File: config.mk
export PLATFORM = ihp-sg13g2
export DESIGN_NAME = bcd_down_timer_flat
export DESIGN_NICKNAME = d
export VERILOG_FILES = /design/src/rtl/bcd_down_timer_if.sv /design/src/rtl/bcd_down_timer.sv /design/src/flat_wrapper.sv
export SDC_FILE = /design/constraint.sdc
export NUM_CORES = 1
export LEC_CHECK = 0
export ABC_AREA = 1
export BUFFER_PORTS_ARGS = -buffer_cell sg13g2_buf_2
export CORE_MARGIN = 20
export CORE_UTILIZATION = 40
export DETAILED_ROUTE_END_ITERATION = 10
export GPL_TIMING_DRIVEN = 0
export SLEW_MARGIN = 30
export SYNTH_ARGS = -nofsm -noshare
export SYNTH_HDL_FRONTEND = slang
export SYNTH_SLANG_ARGS = --single-unit
File: constraint.sdc
create_clock -name clk -period 1.5 [get_ports clk]
set_input_delay 0.075 -clock clk [delete_from_list [all_inputs] [get_ports clk]]
set_output_delay 0.075 -clock clk [all_outputs]
set_load 0.05 [all_outputs]
File: src/rtl/bcd_down_timer_if.sv
// Control/status bundle between the keypad FSM (master) and the BCD
// countdown timer (slave). Digit i occupies data/digits[4i+3:4i].
interface bcd_down_timer_if #(
    parameter int NDIGITS = 4
);
    // control, driven by the keypad/control FSM
    logic [4*NDIGITS-1:0] data;
    logic                 loadn;
    logic                 start;
    logic                 stop;
    logic                 tick;
    logic                 add30;
    // status, driven by the timer
    logic [4*NDIGITS-1:0] digits;
    logic                 running;
    logic                 done;
    logic                 zero;
    logic                 tc;
    logic                 load_err;

    modport master (
        output data, loadn, start, stop, tick, add30,
        input  digits, running, done, zero, tc, load_err
    );

    modport slave (
        input  data, loadn, start, stop, tick, add30,
        output digits, running, done, zero, tc, load_err
    );
endinterface

File: src/rtl/bcd_down_timer.sv
// Multi-digit BCD countdown timer (mm:ss in the default configuration).
// Each digit counts 9..0 or 5..0 (MOD6_MASK), digit 0 least significant.
// IDLE/RUN/DONE state machine; per-cycle priority load > stop > start >
// add30 > tick. Define BCD_TIMER_ADD30_EN to enable the +30 s quick-add;
// without it the add30 input is ignored and no adder is built.
module bcd_down_timer #(
    parameter int                 NDIGITS   = 4,
    parameter logic [NDIGITS-1:0] MOD6_MASK = 4'b0010
) (
    input  logic              clk,
    input  logic              clrn,
    bcd_down_timer_if.slave   bus
);

    typedef enum logic [1:0] {
        IDLE = 2'd0,
        RUN  = 2'd1,
        DONE = 2'd2
    } state_t;

    state_t                      state;
    logic [NDIGITS-1:0][3:0]     cnt;
    logic                        running_q;
    logic                        done_q;
    logic                        tc_q;
    logic                        load_err_q;

    logic [NDIGITS-1:0][3:0]     clamp_val;   // data with each digit limited to its max
    logic [NDIGITS-1:0]          clamp_hit;   // digit i of data was out of range
    logic [NDIGITS-1:0][3:0]     dec_val;     // cnt - 1 in mixed BCD radix
    logic [NDIGITS-1:0]          borrow;      // digit i decrements on a tick
    logic [NDIGITS-1:0][3:0]     add_val;     // cnt + 30 s, saturated
    logic                        add_req;
    logic [4*NDIGITS-1:0]        cnt_flat;
    logic                        cnt_zero;
    logic                        cnt_one;

    assign cnt_flat = cnt;
    assign cnt_zero = (cnt_flat == '0);
    assign cnt_one  = (cnt_flat == (4*NDIGITS)'(1));

    // Least significant digit always decrements; higher ones only when
    // everything below them is already zero (borrow ripples upward).
    assign borrow[0] = 1'b1;

    for (genvar i = 0; i < NDIGITS; i++) begin : g_digit
        localparam logic [3:0] MAX = MOD6_MASK[i] ? 4'd5 : 4'd9;

        // Out-of-range preset digits are clamped rather than rejected.
        assign clamp_hit[i] = (bus.data[4*i +: 4] > MAX);
        assign clamp_val[i] = clamp_hit[i] ? MAX : bus.data[4*i +: 4];

        // Decrement: a borrowing digit at 0 wraps to its own max.
        assign dec_val[i] = !borrow[i]        ? cnt[i] :
                            (cnt[i] == 4'd0)  ? MAX    :
                                                cnt[i] - 4'd1;

        if (i < NDIGITS - 1) begin : g_borrow
            assign borrow[i+1] = borrow[i] & (cnt[i] == 4'd0);
        end
    end

`ifdef BCD_TIMER_ADD30_EN
    // +30 s is +3 on the tens-of-seconds digit; carries ripple upward
    // digit by digit, each wrapping at its own modulus. A carry out of
    // the top digit means overflow, which saturates at all-max.
    logic [NDIGITS:0]            acarry;
    logic [NDIGITS-1:0][3:0]     add_sum;
    logic [NDIGITS-1:0][3:0]     max_all;

    assign acarry[0] = 1'b0;

    for (genvar i = 0; i < NDIGITS; i++) begin : g_add
        localparam logic [4:0] MAX5   = MOD6_MASK[i] ? 5'd5 : 5'd9;
        localparam logic [4:0] ADDEND = (i == 1) ? 5'd3 : 5'd0;
        logic [4:0] sum;
        logic [4:0] wrapped;

        assign sum         = {1'b0, cnt[i]} + ADDEND + {4'b0, acarry[i]};
        assign wrapped     = sum - (MAX5 + 5'd1);
        assign acarry[i+1] = (sum > MAX5);
        assign add_sum[i]  = acarry[i+1] ? wrapped[3:0] : sum[3:0];
        assign max_all[i]  = MAX5[3:0];
    end

    assign add_req = bus.add30;
    assign add_val = acarry[NDIGITS] ? max_all : add_sum;
`else
    logic unused_add30;
    assign unused_add30 = bus.add30;
    assign add_req      = 1'b0;
    assign add_val      = cnt;
`endif

    // Control FSM: one prioritised action per clock; status outputs are
    // registered alongside the state so they change with it.
    always_ff @(posedge clk or negedge clrn) begin
        if (!clrn) begin
            state      <= IDLE;
            cnt        <= '0;
            running_q  <= 1'b0;
            done_q     <= 1'b0;
            tc_q       <= 1'b0;
            load_err_q <= 1'b0;
        end else begin
            tc_q       <= 1'b0;
            load_err_q <= 1'b0;
            if (!bus.loadn) begin
                // load works from any state and always parks in IDLE
                cnt        <= clamp_val;
                state      <= IDLE;
                running_q  <= 1'b0;
                done_q     <= 1'b0;
                load_err_q <= |clamp_hit;
            end else if (bus.stop) begin
                // stop also masks a simultaneous start in IDLE
                if (state == RUN) begin
                    state     <= IDLE;
                    running_q <= 1'b0;
                end
            end else if (bus.start && state == IDLE && !cnt_zero) begin
                // entering RUN consumes the cycle; a same-cycle tick is lost
                state     <= RUN;
                running_q <= 1'b1;
            end else if (add_req) begin
                // quick-add: from any state the timer ends up running
                cnt       <= add_val;
                state     <= RUN;
                running_q <= 1'b1;
                done_q    <= 1'b0;
            end else if (bus.tick && state == RUN) begin
                cnt <= dec_val;
                if (cnt_one) begin
                    state     <= DONE;
                    running_q <= 1'b0;
                    done_q    <= 1'b1;
                    tc_q      <= 1'b1;
                end
            end
        end
    end

    assign bus.digits   = cnt_flat;
    assign bus.running  = running_q;
    assign bus.done     = done_q;
    assign bus.zero     = cnt_zero;
    assign bus.tc       = tc_q;
    assign bus.load_err = load_err_q;

endmodule
File: src/flat_wrapper.sv
// flat-port wrapper written by rule: the top's interface ports become plain ports
module bcd_down_timer_flat 
#(
    parameter int                 NDIGITS   = 4,
    parameter logic [NDIGITS-1:0] MOD6_MASK = 4'b0010
)
  (clk, clrn, bus_data, bus_loadn, bus_start, bus_stop, bus_tick, bus_add30, bus_digits, bus_running, bus_done, bus_zero, bus_tc, bus_load_err);
  bcd_down_timer_if #(.NDIGITS(NDIGITS)) bus_i ();
  input  logic clk;
  input  logic clrn;
  input wire logic [$bits(bus_i.data)-1:0] bus_data;
  input wire logic [$bits(bus_i.loadn)-1:0] bus_loadn;
  input wire logic [$bits(bus_i.start)-1:0] bus_start;
  input wire logic [$bits(bus_i.stop)-1:0] bus_stop;
  input wire logic [$bits(bus_i.tick)-1:0] bus_tick;
  input wire logic [$bits(bus_i.add30)-1:0] bus_add30;
  output wire logic [$bits(bus_i.digits)-1:0] bus_digits;
  output wire logic [$bits(bus_i.running)-1:0] bus_running;
  output wire logic [$bits(bus_i.done)-1:0] bus_done;
  output wire logic [$bits(bus_i.zero)-1:0] bus_zero;
  output wire logic [$bits(bus_i.tc)-1:0] bus_tc;
  output wire logic [$bits(bus_i.load_err)-1:0] bus_load_err;
  assign bus_i.data = bus_data;
  assign bus_i.loadn = bus_loadn;
  assign bus_i.start = bus_start;
  assign bus_i.stop = bus_stop;
  assign bus_i.tick = bus_tick;
  assign bus_i.add30 = bus_add30;
  assign bus_digits = bus_i.digits;
  assign bus_running = bus_i.running;
  assign bus_done = bus_i.done;
  assign bus_zero = bus_i.zero;
  assign bus_tc = bus_i.tc;
  assign bus_load_err = bus_i.load_err;
  bcd_down_timer #(.NDIGITS(NDIGITS), .MOD6_MASK(MOD6_MASK)) u_core (.clk(clk), .clrn(clrn), .bus(bus_i));
endmodule
File: ihp-sg13g2_excerpts/config.mk
# Some lines of ihp-sg13g2/config.mk
# The design's config.mk overrides what is set with ?=.
export DONT_USE_CELLS += \
sg13g2_lgcp_1 \
sg13g2_sighold \
sg13g2_slgcp_1 \
sg13g2_dfrbp_2
export IO_PLACER_V ?= Metal2
export IO_PLACER_H ?= Metal3
export CORE_MARGIN ?= 17.5
export PLACE_DENSITY ?= 0.65
export MIN_ROUTING_LAYER    ?= Metal2
export MAX_ROUTING_LAYER    ?= Metal5
File: ihp-sg13g2_excerpts/tech.lef
# Some lines of ihp-sg13g2/lef/sg13g2_tech.lef
LAYER Metal1
  TYPE ROUTING ;
  DIRECTION HORIZONTAL ;
  PITCH 0.42 ;
  WIDTH 0.16 ;
END Metal1
LAYER Metal2
  TYPE ROUTING ;
  DIRECTION VERTICAL ;
  PITCH 0.48 ;
  WIDTH 0.20 ;
END Metal2
LAYER Metal3
  TYPE ROUTING ;
  DIRECTION HORIZONTAL ;
  PITCH 0.42 ;
  WIDTH 0.20 ;
END Metal3
LAYER Metal4
  TYPE ROUTING ;
  DIRECTION VERTICAL ;
  PITCH 0.48 ;
  WIDTH 0.20 ;
END Metal4
LAYER Metal5
  TYPE ROUTING ;
  DIRECTION HORIZONTAL ;
  PITCH 0.42 ;
  WIDTH 0.20 ;
END Metal5
# Some lines of ihp-sg13g2/lef/sg13g2_stdcell.lef
SITE CoreSite
  CLASS CORE ;
  SIZE 0.48 BY 3.78 ;
END CoreSite
File: ihp-sg13g2_excerpts/setRC.tcl
# Some lines of ihp-sg13g2/setRC.tcl
# Resistance in kohm and capacitance in pF, per um of wire. Final timing uses extracted values instead.
set_layer_rc -layer Metal2 -resistance 2.53519E-03 -capacitance 1.69121E-04
set_layer_rc -layer Metal3 -resistance 1.54329E-03 -capacitance 1.82832E-04
set_layer_rc -layer Metal4 -resistance 6.31424E-04 -capacitance 1.66454E-04
set_layer_rc -layer Metal5 -resistance 6.84051E-04 -capacitance 8.57431E-05
set_wire_rc -signal -resistance 2.07259E-03 -capacitance 1.73072E-04
set_wire_rc -clock -resistance 2.48603E-03 -capacitance 1.44812E-04
File: ihp-sg13g2_excerpts/cells.lib
/* Excerpt of the cell library that the flow read, with its values unchanged. It holds, for a
   selection of cell families, the type with the most instances after synthesis (run 1). It also
   covers part of the worst setup path after synthesis (run 1). Delay tables are given for some arcs
   of that path. Other cells, attributes and tables are omitted. */
/* ihp-sg13g2/lib/sg13g2_stdcell_typ_1p20V_25C.lib */
library (sg13g2_stdcell_typ_1p20V_25C) {
  delay_model : table_lookup;
  capacitive_load_unit (1,pf);
  leakage_power_unit : "1pW";
  time_unit : "1ns";
  voltage_unit : "1V";
  nom_temperature : 25;
  nom_voltage : 1.2;
  operating_conditions (sg13g2_stdcell_typ_1p20V_25C) {
    process : 1;
    temperature : 25;
    voltage : 1.2;
  }
  lu_table_template (TIMING_DELAY_7x7ds1) {
    variable_1 : input_net_transition;
    variable_2 : total_output_net_capacitance;
  }
  cell (sg13g2_dfrbpq_1) {
    area : 48.9888;
    pin (Q) {
      direction : "output";
      function : "IQ";
      timing () {
        related_pin : "CLK";
        timing_sense : non_unate;
        timing_type : rising_edge;
        cell_rise (TIMING_DELAY_7x7ds1) {
          index_1 ("0.0186, 0.0966, 0.174, 0.3294, 0.6408, 1.263, 2.5074");
          index_2 ("0.001, 0.0234, 0.039, 0.0648, 0.108, 0.18, 0.3");
          values ( \
            "0.156312, 0.221556, 0.264872, 0.336742, 0.456284, 0.655461, 0.98727", \
            "0.193883, 0.259702, 0.303134, 0.374646, 0.494267, 0.693571, 1.02603", \
            "0.219552, 0.28525, 0.328671, 0.400172, 0.519756, 0.718981, 1.05283", \
            "0.258003, 0.323679, 0.367198, 0.438686, 0.558207, 0.75734, 1.0894", \
            "0.313349, 0.378983, 0.422406, 0.494019, 0.613563, 0.812697, 1.14462", \
            "0.389671, 0.455303, 0.498808, 0.570266, 0.689911, 0.889149, 1.22102", \
            "0.492522, 0.55849, 0.601935, 0.673454, 0.793027, 0.992345, 1.32417" \
          );
        }
      }
    }
    pin (CLK) {
      direction : "input";
      capacitance : 0.00276968;
    }
    pin (D) {
      direction : "input";
      capacitance : 0.00141962;
    }
    pin (RESET_B) {
      direction : "input";
      capacitance : 0.00508666;
    }
    ff (IQ,IQN) {
      clear : "RESET_B'";
      clocked_on : "CLK";
      next_state : "D";
    }
  }
  cell (sg13g2_inv_1) {
    area : 5.4432;
    cell_leakage_power : 63.0032;
    pin (Y) {
      direction : "output";
      function : "!(A)";
    }
    pin (A) {
      direction : "input";
      capacitance : 0.00286745;
    }
  }
  cell (sg13g2_nand2_1) {
    area : 7.2576;
    cell_leakage_power : 81.2456;
    pin (Y) {
      direction : "output";
      function : "!(A*B)";
    }
    pin (A) {
      direction : "input";
      capacitance : 0.00288593;
    }
    pin (B) {
      direction : "input";
      capacitance : 0.00297812;
    }
  }
  cell (sg13g2_nor2_1) {
    area : 7.2576;
    cell_leakage_power : 82.9235;
    pin (Y) {
      direction : "output";
      function : "!(A+B)";
    }
    pin (A) {
      direction : "input";
      capacitance : 0.00304068;
    }
    pin (B) {
      direction : "input";
      capacitance : 0.00291906;
    }
  }
  cell (sg13g2_nor2_2) {
    area : 10.8864;
    pin (Y) {
      direction : "output";
      function : "!(A+B)";
      timing () {
        related_pin : "B";
        timing_sense : negative_unate;
        timing_type : combinational;
        cell_rise (TIMING_DELAY_7x7ds1) {
          index_1 ("0.0186, 0.0966, 0.174, 0.3294, 0.6408, 1.263, 2.5074");
          index_2 ("0.001, 0.0234, 0.039, 0.0648, 0.108, 0.18, 0.3");
          values ( \
            "0.0310609, 0.0993172, 0.144975, 0.219761, 0.344584, 0.552478, 0.899323", \
            "0.0515849, 0.133242, 0.179925, 0.255235, 0.380412, 0.588677, 0.935714", \
            "0.062146, 0.161613, 0.212425, 0.289809, 0.415365, 0.623506, 0.970105", \
            "0.0767924, 0.204997, 0.266687, 0.354271, 0.486423, 0.696637, 1.04305", \
            "0.0960221, 0.26652, 0.346924, 0.456857, 0.612191, 0.839146, 1.19266", \
            "0.121341, 0.34647, 0.454533, 0.599503, 0.797765, 1.07213, 1.46405", \
            "0.153764, 0.45101, 0.594452, 0.790402, 1.05603, 1.41106, 1.90204" \
          );
        }
      }
    }
    pin (A) {
      direction : "input";
      capacitance : 0.00580332;
    }
    pin (B) {
      direction : "input";
      capacitance : 0.00560432;
    }
  }
}
Word level (Yosys, flattened, before mapping)
Cells that the tools add are included.
Widths: inputs -> output; s select.
Word-level totals
  register bits after elaboration: 22
  output and inout bits: 21
  logic and storage cells: 86
Cells by class
  add/sub/neg operators: 4
  order comparisons: 4
  equality and inequality tests: 12
  muxes and demuxes: 38
  bitwise logic cells: 2
  reductions and logical operators: 17
Operators by type and width (number)
  $mux 16: 4
  $mux 4: 11
  $mux 1: 17
  $eq 16x1->1 const B: 1
  $logic_not 16->1: 1
  $logic_not 4->1: 4
  $reduce_and 4->1: 4
  $sub 4x1->4 const B: 4
  $gt 4x4->1 const B: 3
  $mux 2: 6
  $ne 2x1->1 const B: 5
  $ne 4x1->1 const B: 2
  $reduce_and 3->1: 2
  $gt 4x3->1 const B: 1
  $ne 2x2->1 const B: 2
  $reduce_or 4->1: 1
  $logic_and 1x1->1: 3
  $ne 3x2->1 const B: 1
  $and 1x1->1: 2
  $eq 2x1->1 const B: 1
  $logic_not 2->1: 1
  $logic_not 1->1: 1

Logic depth before layout (Yosys ltp)
Gate-level depths: netlist (run 1).
  depth after elaboration: 8
  mapped depth: 9
  mapped depth without buffers: 9

Worst setup path before layout (run 1)
No wires, ideal clock.
  kind: register -> register
  from: reg u_core.bus.running (netlist name)
  to: reg u_core.cnt, in the netlist u_core.bus.digits[15]
  data arrival time: 1062 ps
  path slack: 310 ps
  stages on the path, launching flop included: 9
  buffers on the path: 0
  clock period less this slack: 1190 ps
  cells stage by stage: dfrbpq_1 > nand3_1 > nand2_2 > nand2_2 > nor2b_2 > nand2_2 > nor2_2 > nand2_1 > o21ai_1
RTL lines
  end signal, assigned: RTL line bcd_down_timer.sv:110  | cnt <= clamp_val;
  end signal, assigned: RTL line bcd_down_timer.sv:127  | cnt <= add_val;
  end signal, assigned: RTL line bcd_down_timer.sv:132  | cnt <= dec_val;
  end, declared: RTL line bcd_down_timer.sv:22  | logic [NDIGITS-1:0][3:0] cnt;

Worst setup path in the final report (run 1)
  from: reg u_core.state[1]
  to: reg u_core.cnt, in the netlist u_core.bus.digits[15]
On the way
  longest elaborated chain between the ends: 5
  elaborated cells on any way between the ends: 8
  those cells by class: eq/ne (3); reduce/logical (5)
Ends and longest elaborated chain
  start, declared: RTL line bcd_down_timer.sv:21  | state_t state;
  start signal, assigned: RTL line bcd_down_timer.sv:99  | state <= IDLE;
  start signal, assigned: RTL line bcd_down_timer.sv:111  | state <= IDLE;
  start signal, assigned: RTL line bcd_down_timer.sv:118  | state <= IDLE;
  $logic_not 2->1: RTL line bcd_down_timer.sv:121  | end else if (bus.start && state == IDLE && !cnt_zero) begin
  $logic_and 1x1->1 (2 in series): RTL line bcd_down_timer.sv:121
  $ne 2x2->1 (no source line)
  $reduce_and 4->1 (no source line) *
Every way passes the cells marked *; elsewhere a longest branch is shown, timed or not.
A chain may end at the register's enable or synchronous reset.

Cells and area after synthesis (run 1), for the excerpt's cell types
Cells by type
  nand2_1: number 29, total area 210.5 um^2
  inv_1: number 26, total area 141.5 um^2
  nor2_1: number 22, total area 159.7 um^2
  dfrbpq_1: number 21, total area 1028.8 um^2
  nor2_2: number 2, total area 21.8 um^2
  other types (21): number 76, total area 780.0 um^2
  total: number 176, total area 2342.2 um^2

Slew, load and delay along the worst setup path after synthesis (run 1)
No wires, ideal clock.
Launch
  kind: register -> register
  clock arrival at the launching flip-flop: 0.0000 ns
Arcs
  dfrbpq_1: pins CLK->Q, edge in and out rise->rise, slew at the input 0.0000 ns, fanout 3, output load 0.0560 pF, arc delay 0.3033 ns
  nand3_1: pins B->Y, edge in and out rise->fall, slew at the input 0.2339 ns, fanout 4, output load 0.0170 pF, arc delay 0.2268 ns
  nand2_2: pins A->Y, edge in and out fall->rise, slew at the input 0.1819 ns, fanout 1, output load 0.0057 pF, arc delay 0.0604 ns
  nand2_2: pins A->Y, edge in and out rise->fall, slew at the input 0.0503 ns, fanout 3, output load 0.0111 pF, arc delay 0.0604 ns
  nor2b_2: pins A->Y, edge in and out fall->rise, slew at the input 0.0503 ns, fanout 8, output load 0.0274 pF, arc delay 0.1211 ns
  nand2_2: pins A->Y, edge in and out rise->fall, slew at the input 0.1320 ns, fanout 5, output load 0.0176 pF, arc delay 0.1019 ns
  nor2_2: pins B->Y, edge in and out fall->rise, slew at the input 0.0809 ns, fanout 4, output load 0.0131 pF, arc delay 0.0900 ns
  nand2_1: pins B->Y, edge in and out rise->fall, slew at the input 0.0802 ns, fanout 1, output load 0.0031 pF, arc delay 0.0642 ns
  o21ai_1: pins B1->Y, edge in and out fall->rise, slew at the input 0.0395 ns, fanout 1, output load 0.0014 pF, arc delay 0.0341 ns
At the end point
  data arrival time: 1.0623 ns
  data required time: 1.3724 ns
  path slack: 0.3101 ns

==> out/qor.tcl, run 1 <==
set qor(antenna-diode-count) 0
set qor(cp.arrival_ns) 1.30
set qor(total_power_uw) 2087
set qor(synthesis.instances) 176
set qor(drt_first_pass_iters) 4
set qor(max_slew_margin) 0.8987
set qor(clock_slew_at_the_register_clock_pins_of_the_worst_setup_and_hold_paths_ns) 0.05
set qor(globalRouteOverflowTotal) 0
set qor(clock_sink_count) 21
set qor(post-cts-setup-buffers) 0
set qor(initial_antenna_violation_count) 0
set qor(ys_warn_count) 1
set qor(postLayoutSetupSlackWorst_ns) 0.2631
set qor(timing.critical_path.from_type) {flop}
set qor(ios) 44
set qor(htree_levels) 2
set qor(starting_density_of_the_core) 0.4273
set qor(port_buffers) 42
set qor(row_count) 19
set qor(timing.critical_path.cells) {inv_4, nand3_1, nand2_2, nand2_2, nor2b_2, nand2_2, nor2_2, nand2_1, o21ai_1}
set qor(vias_in_the_first_global_route) 1310
set qor(synth_mux_area_frac) 0
set qor(worstMarginPinSlew_ns) 0.2540
set qor(route.final.wire_length_um) 5336
set qor(fanout_violations) 0
set qor(cts-root-to-sink-buffers) 2
set qor(antenna_violating_nets_post_route) 0
set qor(crit_type) {reg -> reg}
set qor(utilization) 0.5210
set qor(place_congestion) 0.5306
set qor(synth_cell_types) 26
set qor(mostFrequentLayoutCells) {42 x sg13g2_buf_2, 29 x sg13g2_nand2_1, 29 x sg13g2_inv_1}
set qor(seq_area_frac_synth) 0.4392
set qor(end_kind) {flop}
set qor(synthXorXnorAreaFrac) 0.01239
set qor(max_stage_delay_ns) 0.22
set qor(final.setup.tns_ns) 0
set qor(layout.cells.most_common) {sg13g2_buf_2}
set qor(clk_root_buffer_cell) {sg13g2_buf_4}
set qor(power_density_nw_per_um2) 730.8
set qor(share_of_post_route_cells_with_drive_strength_above_1) 0.2586
set qor(grt_util_all_layers) 0.05506
set qor(number_of_cts_inserted_buffers) 5
set qor(synth_nets) 199
set qor(critical-path-top-cell-by-count) {sg13g2_nand2_2}
set qor(tap_cells) 0
set qor(cts_tree) {done}
set qor(finalClockSkew_ns) 0.006378
set qor(wire_length_per_cell_um) 23.00
set qor(largest_net_degree_at_the_start_of_global_routing) 9
set qor(cpMaxStageDelayCell) {sg13g2_dfrbpq_1}
set qor(maxClockFrequency_ghz) 0.8085
set qor(route.vias.total) 1331
set qor(synth_top_flop_cell) {sg13g2_dfrbpq_1}
set qor(timing.final.setup_violations) 0
set qor(peakVddDrop_mv) 6.106
set qor(simple_gate_share_of_the_synthesized_area) 0.2920
set qor(routed_via_density) 5.737
set qor(holdBufCountCts) 0
set qor(die_width_um) 116.5
set qor(final_report_max_slew_violation_count) 0
set qor(worst_path_dominant_cell_family) {simple AND/OR/NAND/NOR gates}
set qor(leakagePower_uw) 0.1751
set qor(outcome) {completed}
set qor(required_ns) 1.57
set qor(synth.ff_latch_count) 21
set qor(area_fraction_in_compound_gates_after_synthesis) 0.1719
set qor(drtIter0Drc) 66
set qor(syn-mean-instance-area_um2) 13.31
set qor(dp.final_hpwl_um) 4232
set qor(die_h_um) 116.5
set qor(core_area_um2) 5481
set qor(syn2layout_area_growth_pct) 21.92
set qor(drc) 0
set qor(timing.critical_path.fanout_max) 8
set qor(clock_latency_ns) 0.20
set qor(cts_resized) 0
set qor(nFillCells) 340
set qor(finalWorstPathRequiredPeriod_ns) 1.237
set qor(cap_viol_max_count) 0
set qor(hold_viol_final) 0
set qor(unrepaired_setup_endpoints_after_global_routing) {no}
set qor(holdCritPathClass) {in -> reg}
set qor(number_of_nets_in_the_final_layout) 254
set qor(place_worst_setup_slack_ns) 0.2976
set qor(fp.dieArea_um2) 13580
set qor(syn_area_um2) 2342
set qor(buf_inv_on_cp) 1
set qor(fin_crit_sh) 0.8246
set qor(grt_pass1_wl_um) 8244
set qor(synth_comb_area_leader) {simple AND/OR/NAND/NOR gates}
==> layout make-up <==
cell class	instances	area, um2	share of cell area
repair buffers	48	424.6	0.1487
plain buffers	2	38.10	0.01334
clock buffers	5	72.58	0.02541
inverters	28	159.7	0.05591
multi-input cells	125	1116	0.3907
clock inverters	3	16.33	0.005718
flip-flops and latches	21	1029	0.3602
==> sequential cells by signal, summed over array words and instances (netlist names) <==
signal               count
u_core.state             1
u_core.bus.digits       16
u_core.bus.running       1
u_core.bus.load_err      1
u_core.bus.done          1
u_core.bus.tc            1
==> routing by layer <==
metal,track usage,vias up,wire [um]
Metal2,0.1391,603,2786
Metal1,-,701,-
Metal5,0,-,0
Metal3,0.08771,27,2444
Metal4,0,0,104
==> worst reg2reg max path, stage delays in order (launching register included) <==
cell             delay, ns
sg13g2_dfrbpq_1       0.22
sg13g2_inv_4          0.03
sg13g2_nand3_1        0.17
sg13g2_nand2_2        0.06
sg13g2_nand2_2        0.08
sg13g2_nor2b_2        0.16
sg13g2_nand2_2        0.15
sg13g2_nor2_2         0.12
sg13g2_nand2_1        0.08
sg13g2_o21ai_1        0.04
==> synthesized netlist by cell type, types with 3 or more instances <==
cell,n,area (um2)
sg13g2_nand3_1,8,72.58
sg13g2_nand3b_1,3,38.10
sg13g2_a22oi_1,5,54.24
sg13g2_nor3_1,4,36.29
sg13g2_nand2_2,3,32.66
sg13g2_nand2_1,29,210.5
sg13g2_a21oi_1,14,127.0
sg13g2_inv_1,26,141.5
sg13g2_dfrbpq_1,21,1029
sg13g2_nor2_1,22,159.7
sg13g2_o21ai_1,20,181.4
==> power by group <==
group	internal (uW)	total [uW]	switching, uW
Sequential	959	1050	94.5
Clock	129	275	145
Combinational	248	759	511
Total	1340	2090	751
==> path summary, 6_finish.rpt <==
kind | startpoint | end | slack (ns) | depth (start not counted)
setup / recovery | u_core.state[1] | u_core.bus.digits[15] | 0.26 | 9
hold / removal | bus_data[9] | u_core.bus.digits[9] | 0.1 | 3
setup reg to reg | u_core.state[1] | u_core.bus.digits[15] | 0.26 | 9
hold reg to reg | u_core.bus.digits[7] | u_core.bus.digits[7] | 0.29 | 2
max in group asynchronous | clrn | u_core.bus.digits[14] | 1.02 | 3
min in group asynchronous | clrn | u_core.bus.running | 0.15 | 2
==> logic make-up after synthesis <==
family	after synthesis
AOI/OAI and AO/OA	42
xor gates and xnor gates	2
buffers and inverters	30
DFF	21
and+or+nand+nor	81
==> through the flow <==
stage               hold slack, ns  instances  cell area [um2]
floorplan                   0.1720        176             2342
CTS                        0.09542        232             2856
finish                     0.09882        232             2856
global placement            0.2739        218             2723
global route               0.09666        232             2856
detailed placement          0.2761        224             2767
No activity file was read; power rests on OpenSTA's default activity.
==> run 2: changes to the inputs <==
Clock period 1.5 ns to 1.16 ns, I/O delays scaled along.
==> run 2 against run 1 <==
Routed wire length shrank 2.9%; clock skew shrank 0.0018 ns; non-clock buffer count up 7; core utilization grew 1.3 points; setup slack worse by 0.22 ns; final cell count up 3.0%; combinational power rose by 30%; die area did not move; largest cell class unchanged.
==> out/qor.tcl, run 2 (synthesis results as in run 1) <==
set qor(outcome) {completed}
set qor(timing.critical_path.from) {u_core.bus.digits[12]}
set qor(timing.final.setup_violations) 0 ;# unchanged
set qor(cpMaxStageDelayCell) {sg13g2_dfrbpq_1}
set qor(unrepaired_setup_endpoints_after_global_routing) {yes}
set qor(cts_tree) {done}
set qor(metal3_wirelength_um) 2406 ;# -1.6%
set qor(route.final.wire_length_um) 5183 ;# -2.9%
set qor(clock_sink_count) 21 ;# unchanged
set qor(antenna-diode-count) 0 ;# unchanged
set qor(timing.critical_path.cells) {nor2_2, nand3_1, nor2_1, nand2_2, inv_1, buf_2}
set qor(htree_levels) 2 ;# unchanged
set qor(port_buffers) 42 ;# unchanged
set qor(fp.dieArea_um2) 13580 ;# unchanged
set qor(initial_antenna_violation_count) 0 ;# unchanged
set qor(tap_cells) 0 ;# unchanged
set qor(max_stage_delay_ns) 0.24 ;# +0.02 ns
set qor(timing.critical_path.fanout_max) 5 ;# -3
set qor(fin_crit_sh) 0.9618
set qor(grt_pass1_wl_um) 8143 ;# -1.2%
set qor(wirelength_metal2_um) 2702 ;# -3.0%
set qor(cap_viol_max_count) 0 ;# unchanged
set qor(total_power_uw) 2702 ;# +29%
set qor(timing.critical_path.from_type) {flop}
set qor(placedCellCount) 223 ;# -0.45%
set qor(final.setup.tns_ns) 0 ;# unchanged
set qor(starting_density_of_the_core) 0.4273 ;# unchanged
set qor(maxUsedRoutingLayer) {Metal4}
set qor(core_area_um2) 5481 ;# unchanged
set qor(required_ns) 1.10 ;# -0.47 ns
set qor(worstMarginPinSlew_ns) 0.2316 ;# -0.02239 ns
set qor(dp.final_hpwl_um) 4183 ;# -1.2%
set qor(syn2layout_area_growth_pct) 25.02
set qor(leakagePower_uw) 0.1689 ;# -3.5%
set qor(cts-root-to-sink-buffers) 2 ;# unchanged
set qor(ios) 44 ;# unchanged
set qor(largest_reg_flops) 16 ;# unchanged
set qor(layoutNonFillerInstCount) 239 ;# +3.0%
set qor(maxClockFrequency_ghz) 0.8963
set qor(routed_via_density) 5.498 ;# -4.2%
set qor(row_count) 19 ;# unchanged
set qor(drtIter0Drc) 75 ;# +14%
set qor(max_slew_margin) 0.9076 ;# +0.008930
set qor(globalRouteOverflowTotal) 0 ;# unchanged
set qor(peakVddDrop_mv) 4.983 ;# -18%
set qor(holdCritPathClass) {in -> reg}
set qor(min_from) {bus_data[2]}
set qor(timing.rr.start) {u_core.state[1]}
set qor(finalClockSkew_ns) 0.004537 ;# -0.001841 ns
set qor(clock_latency_ns) 0.19 ;# about the same
set qor(grt_util_all_layers) 0.05328 ;# -0.001783
set qor(layout.cells.most_common) {sg13g2_buf_2}
set qor(power_density_nw_per_um2) 922.8 ;# +26%
set qor(antenna_violating_nets_post_route) 0 ;# unchanged
set qor(number_of_cts_inserted_buffers) 5 ;# unchanged
set qor(cp.arrival_ns) 1.06 ;# -0.24 ns
set qor(crit_type) {reg -> out}
set qor(drt_first_pass_iters) 4 ;# unchanged
set qor(route.vias.total) 1314 ;# -1.3%
set qor(die_width_um) 116.5 ;# unchanged
set qor(detailroute.wirelength.metal4_um) 74 ;# -29%
set qor(finalWorstPathRequiredPeriod_ns) 1.116
set qor(final_report_max_slew_violation_count) 0 ;# unchanged
set qor(wire_length_per_cell_um) 21.69 ;# -5.7%
set qor(place_congestion) 0.5194 ;# -2.1%
set qor(drc) 0 ;# unchanged
set qor(clock_slew_at_the_register_clock_pins_of_the_worst_setup_and_hold_paths_ns) 0.05 ;# about the same
set qor(mostFrequentLayoutCells) {43 x sg13g2_buf_2, 29 x sg13g2_inv_1, 27 x sg13g2_nand2_1}
set qor(share_of_post_route_cells_with_drive_strength_above_1) 0.2845 ;# +0.02590
set qor(end_kind) {output port}
set qor(largest_net_degree_at_the_start_of_global_routing) 9 ;# unchanged
set qor(clk_root_buffer_cell) {sg13g2_buf_4}
set qor(dpl-instance-area_um2) 2762 ;# -0.20%
set qor(die_h_um) 116.5 ;# unchanged
set qor(nFillCells) 342 ;# +0.59%
set qor(stdcell_area_um2) 2928 ;# +2.5%
set qor(fanout_violations) 0 ;# unchanged
set qor(number_of_nets_in_the_final_layout) 261 ;# +2.8%
set qor(vias_in_the_first_global_route) 1333 ;# +1.8%
set qor(hold_viol_final) 0 ;# unchanged
run 2: changes by cell type in the layout (fill, tap and decap cells not counted), sizes merged:
cell | previous run | this run
buf | 55 | 62
run 2: worst paths after layout:
path                                    endpoint  slack, ns  cells after the start
hold reg to reg                  u_core.bus.done       0.29                      2
min in group asynchronous        u_core.state[1]       0.23                      2
max in group asynchronous    u_core.bus.load_err       0.62                      3
setup reg to reg           u_core.bus.digits[10]       0.07                      9
setup / recovery                        bus_zero       0.04                      6
hold / removal              u_core.bus.digits[2]       0.09                      3
run 2: metal layers:
layer   vias up  global-route usage
Metal1      715                   -
Metal2      577              0.1301
Metal3       22             0.08823
Metal4        0                   0
Metal5        -                   0
run 2: timing repair:
action	4_1_cts	5_1_grt
pin swaps	1	1
hold buffers	0	0
setup buffers	3	5
endpoints found under the setup margin	7	8
gates resized for setup	1	5
run 2: per-stage QoR:
step	util	hold WS [ns]	worst slack (ns)
6_report	0.5343	0.09107	0.04426
5_1_grt	0.5343	0.1035	-0.05033
4_1_cts	0.5247	0.08338	0.001389
3_5_place_dp	0.5038	0.2749	-0.07061
3_3_place_gp	0.4972	0.2771	-0.04226
2_1_floorplan	-	0.1550	0.02051
run 2: worst max-delay path: cells and delay by family (launching register included):
kind | cells | cell delay, ns
AND/OR/NAND/NOR | 4 | 0.44
flip-flops | 1 | 0.24
buffers and inverters | 2 | 0.18
run 2: report_power, final:
part | switching, uW | internal (uW)
clock network | 173 | 167
logic | 652 | 332
registers | 136 | 1240
total | 961 | 1740
run 2: cell type report:
cell class / count / area (um2) / share of cell area
timing repair buffer: 55 / 477.2 / 0.1629
clock inverter: 3 / 16.33 / 0.005576
inverter: 28 / 159.7 / 0.05452
multi-input combinational: 125 / 1130 / 0.3860
buffer: 2 / 38.10 / 0.01301
clock buffer: 5 / 72.58 / 0.02478
sequential: 21 / 1034 / 0.3532
==> run 3: changes to the inputs <==
Settings changed: CORE_UTILIZATION 40 to 50, PLACE_DENSITY set to 0.78.
==> run 3 against run 2 <==
Routed wire length grew 8.0%; highest routed layer unchanged; core utilization grew 16 points; setup slack gained 0.016 ns; non-clock buffer count grew 14; clock skew grew 0.0064 ns; first-iteration DRC count shrank 24%; power shrank 0.74%; largest power group unchanged; register-to-register slack is essentially flat.
==> out/qor.tcl, run 3 (synthesis results as in run 1) <==
set qor(multi_input_gate_area_in_the_final_layout_um2) 1145 ;# +1.3%
set qor(place_congestion) 0.5223 ;# +0.56%
set qor(layoutNonFillerInstCount) 253 ;# +5.9%
set qor(holdCritPathClass) {in -> reg}
set qor(die_h_um) 108.4 ;# -6.9%
set qor(tap_cells) 0 ;# unchanged
set qor(starting_density_of_the_core) 0.5348 ;# +0.1075
set qor(route.vias.total) 1417 ;# +7.8%
set qor(final_report_max_slew_violation_count) 0 ;# unchanged
set qor(drc) 0 ;# unchanged
set qor(fanout_violations) 0 ;# unchanged
set qor(groute.layer.metal4.usage) 0.0004045 ;# +0.0004045
set qor(ios) 44 ;# unchanged
set qor(max_slew_margin) 0.9001 ;# -0.007546
set qor(vias_in_the_first_global_route) 1390 ;# +4.3%
set qor(row_count) 17 ;# -2
set qor(number_of_cts_inserted_buffers) 5 ;# unchanged
set qor(globalRouteOverflowTotal) 0 ;# unchanged
set qor(hold_viol_final) 0 ;# unchanged
set qor(clock_sink_count) 21 ;# unchanged
set qor(global_route.peak_usage_layer) {Metal2}
set qor(route.final.wire_length_um) 5598 ;# +8.0%
set qor(end_kind) {flop}
set qor(initial_antenna_violation_count) 0 ;# unchanged
set qor(number_of_nets_in_the_final_layout) 275 ;# +5.4%
set qor(leakagePower_uw) 0.1012 ;# -40%
set qor(cap_viol_max_count) 0 ;# unchanged
set qor(antenna_violating_nets_post_route) 0 ;# unchanged
set qor(timing.final.setup_violations) 0 ;# unchanged
set qor(outcome) {completed}
set qor(htree_levels) 2 ;# unchanged
set qor(required_ns) 1.24 ;# +0.14 ns
set qor(placedCellCount) 224 ;# +0.45%
set qor(wire_length_per_cell_um) 22.13 ;# +2.0%
set qor(layout.cells.most_common) {sg13g2_buf_2}
set qor(fp.dieArea_um2) 11760 ;# -13%
set qor(fin_crit_sh) 0.9477 ;# -0.01414
set qor(die_width_um) 108.4 ;# -6.9%
set qor(cts-root-to-sink-buffers) 2 ;# unchanged
set qor(cp.arrival_ns) 1.17 ;# +0.11 ns
set qor(cts_tree) {done}
set qor(antenna-diode-count) 0 ;# unchanged
set qor(grt.metal2_usage) 0.1659 ;# +0.03575
set qor(timing.critical_path.fanout_max) 5 ;# unchanged
set qor(grtUsagemetal3) 0.1008 ;# +0.01255
set qor(finalWorstPathRequiredPeriod_ns) 1.099 ;# -0.01640 ns
set qor(routed_via_density) 5.601 ;# +1.9%
set qor(dp.final_hpwl_um) 4315 ;# +3.2%
set qor(core_area_um2) 4380 ;# -20%
set qor(buf_inv_on_cp) 0 ;# -2
set qor(timing.critical_path.cells) {nor2_1, nand2_1, nand2_1, nor2b_2, nand2_2, nor2_2, nand2_2, o21ai_1}
set qor(unrepaired_setup_endpoints_after_global_routing) {yes}
set qor(finalClockSkew_ns) 0.01090 ;# +0.006366 ns
set qor(clk_root_buffer_cell) {sg13g2_buf_2}
set qor(regArea_um2) 1041 ;# +0.70%
set qor(grt_util_all_layers) 0.06465 ;# +0.01137
set qor(grt_pass1_wl_um) 8560 ;# +5.1%
set qor(drt_first_pass_iters) 4 ;# unchanged
set qor(power_density_nw_per_um2) 884.8 ;# -4.1%
set qor(syn2layout_area_growth_pct) 29.43
set qor(max_stage_delay_ns) 0.22 ;# -0.02 ns
set qor(port_buffers) 42 ;# unchanged
set qor(largest_reg_flops) 16 ;# unchanged
set qor(drtIter0Drc) 57 ;# -24%
set qor(nFillCells) 231 ;# -32%
set qor(peakVddDrop_mv) 9.358 ;# +88%
set qor(clock_latency_ns) 0.20 ;# about the same
set qor(share_of_post_route_cells_with_drive_strength_above_1) 0.3043 ;# +0.01983
set qor(clock_slew_at_the_register_clock_pins_of_the_worst_setup_and_hold_paths_ns) 0.07 ;# +0.02 ns
set qor(mostFrequentLayoutCells) {47 x sg13g2_buf_2, 28 x sg13g2_inv_1, 26 x sg13g2_buf_1}
set qor(timing.critical_path.from_type) {flop}
set qor(cpMaxStageDelayCell) {sg13g2_dfrbpq_1}
set qor(final.setup.tns_ns) 0 ;# unchanged
set qor(worstMarginPinSlew_ns) 0.2505 ;# +0.01892 ns
set qor(crit_type) {reg -> reg}
set qor(largest_net_degree_at_the_start_of_global_routing) 9 ;# unchanged
set qor(maxClockFrequency_ghz) 0.9096 ;# +1.5%
set qor(worst_path_dominant_cell_family) {simple AND/OR/NAND/NOR gates}
run 3: report_power, final:
part | total, uW | internal, uW | switching [uW]
sequential | 1370 | 1250 | 122
combinational | 1060 | 360 | 695
clock | 259 | 94.0 | 165
run 3: repair_timing:
item                                    CTS  global route
gates resized for setup                   1            16
endpoints found under the setup margin    6            12
setup buffers                             7            14
hold buffers                              0             0
pin swaps                                 1             7
run 3: layout make-up:
type / count / area share
Multi-Input combinational cell: 125 / 0.3776
Sequential cell: 21 / 0.3435
Timing Repair Buffer: 69 / 0.1927
Inverter: 28 / 0.05326
Clock buffer: 5 / 0.01496
Buffer: 2 / 0.01257
Clock inverter: 3 / 0.005386
run 3: final timing paths:
kind                                      startpoint  depth (start not counted)  slack [ns]                     to
worst min-delay path                     bus_data[2]                          3        0.07   u_core.bus.digits[2]
worst max-delay path            u_core.bus.digits[2]                          8        0.06  u_core.bus.digits[12]
max in group asynchronous                       clrn                          3        0.69  u_core.bus.digits[11]
min in group asynchronous                       clrn                          2        0.15   u_core.bus.digits[7]
worst min register to register       u_core.bus.done                          2        0.30        u_core.bus.done
worst max register to register  u_core.bus.digits[2]                          8        0.06  u_core.bus.digits[12]
run 3: worst register-to-register path: cells and delay by family, from the launching register on:
kind,cells,stage delay [ns]
compound gates,1,0.04
flops,1,0.22
simple gates,7,0.69
run 3: stage by stage:
| step | power [uW] | utilization | setup WS, ns | hold WS (ns) | cell area [um2] |
|---|---|---|---|---|---|
| after floorplan | 2057 | - | 0.02051 | 0.1550 | 2344 |
| after global placement | 2320 | 0.6222 | -0.02797 | 0.2750 | 2725 |
| after detailed placement | 2355 | 0.6321 | -0.08217 | 0.2849 | 2769 |
| after CTS | 2625 | 0.6587 | 0.01112 | 0.06739 | 2885 |
| after global routing | 2816 | 0.6922 | -0.02626 | 0.06181 | 3032 |
| final | 2683 | 0.6922 | 0.06067 | 0.07199 | 3032 |
run 3: routing by layer:
metal	vias to the layer above	wire [um]
Metal5	-	0
Metal4	0	211
Metal3	44	2364
Metal2	635	3023
Metal1	738	-
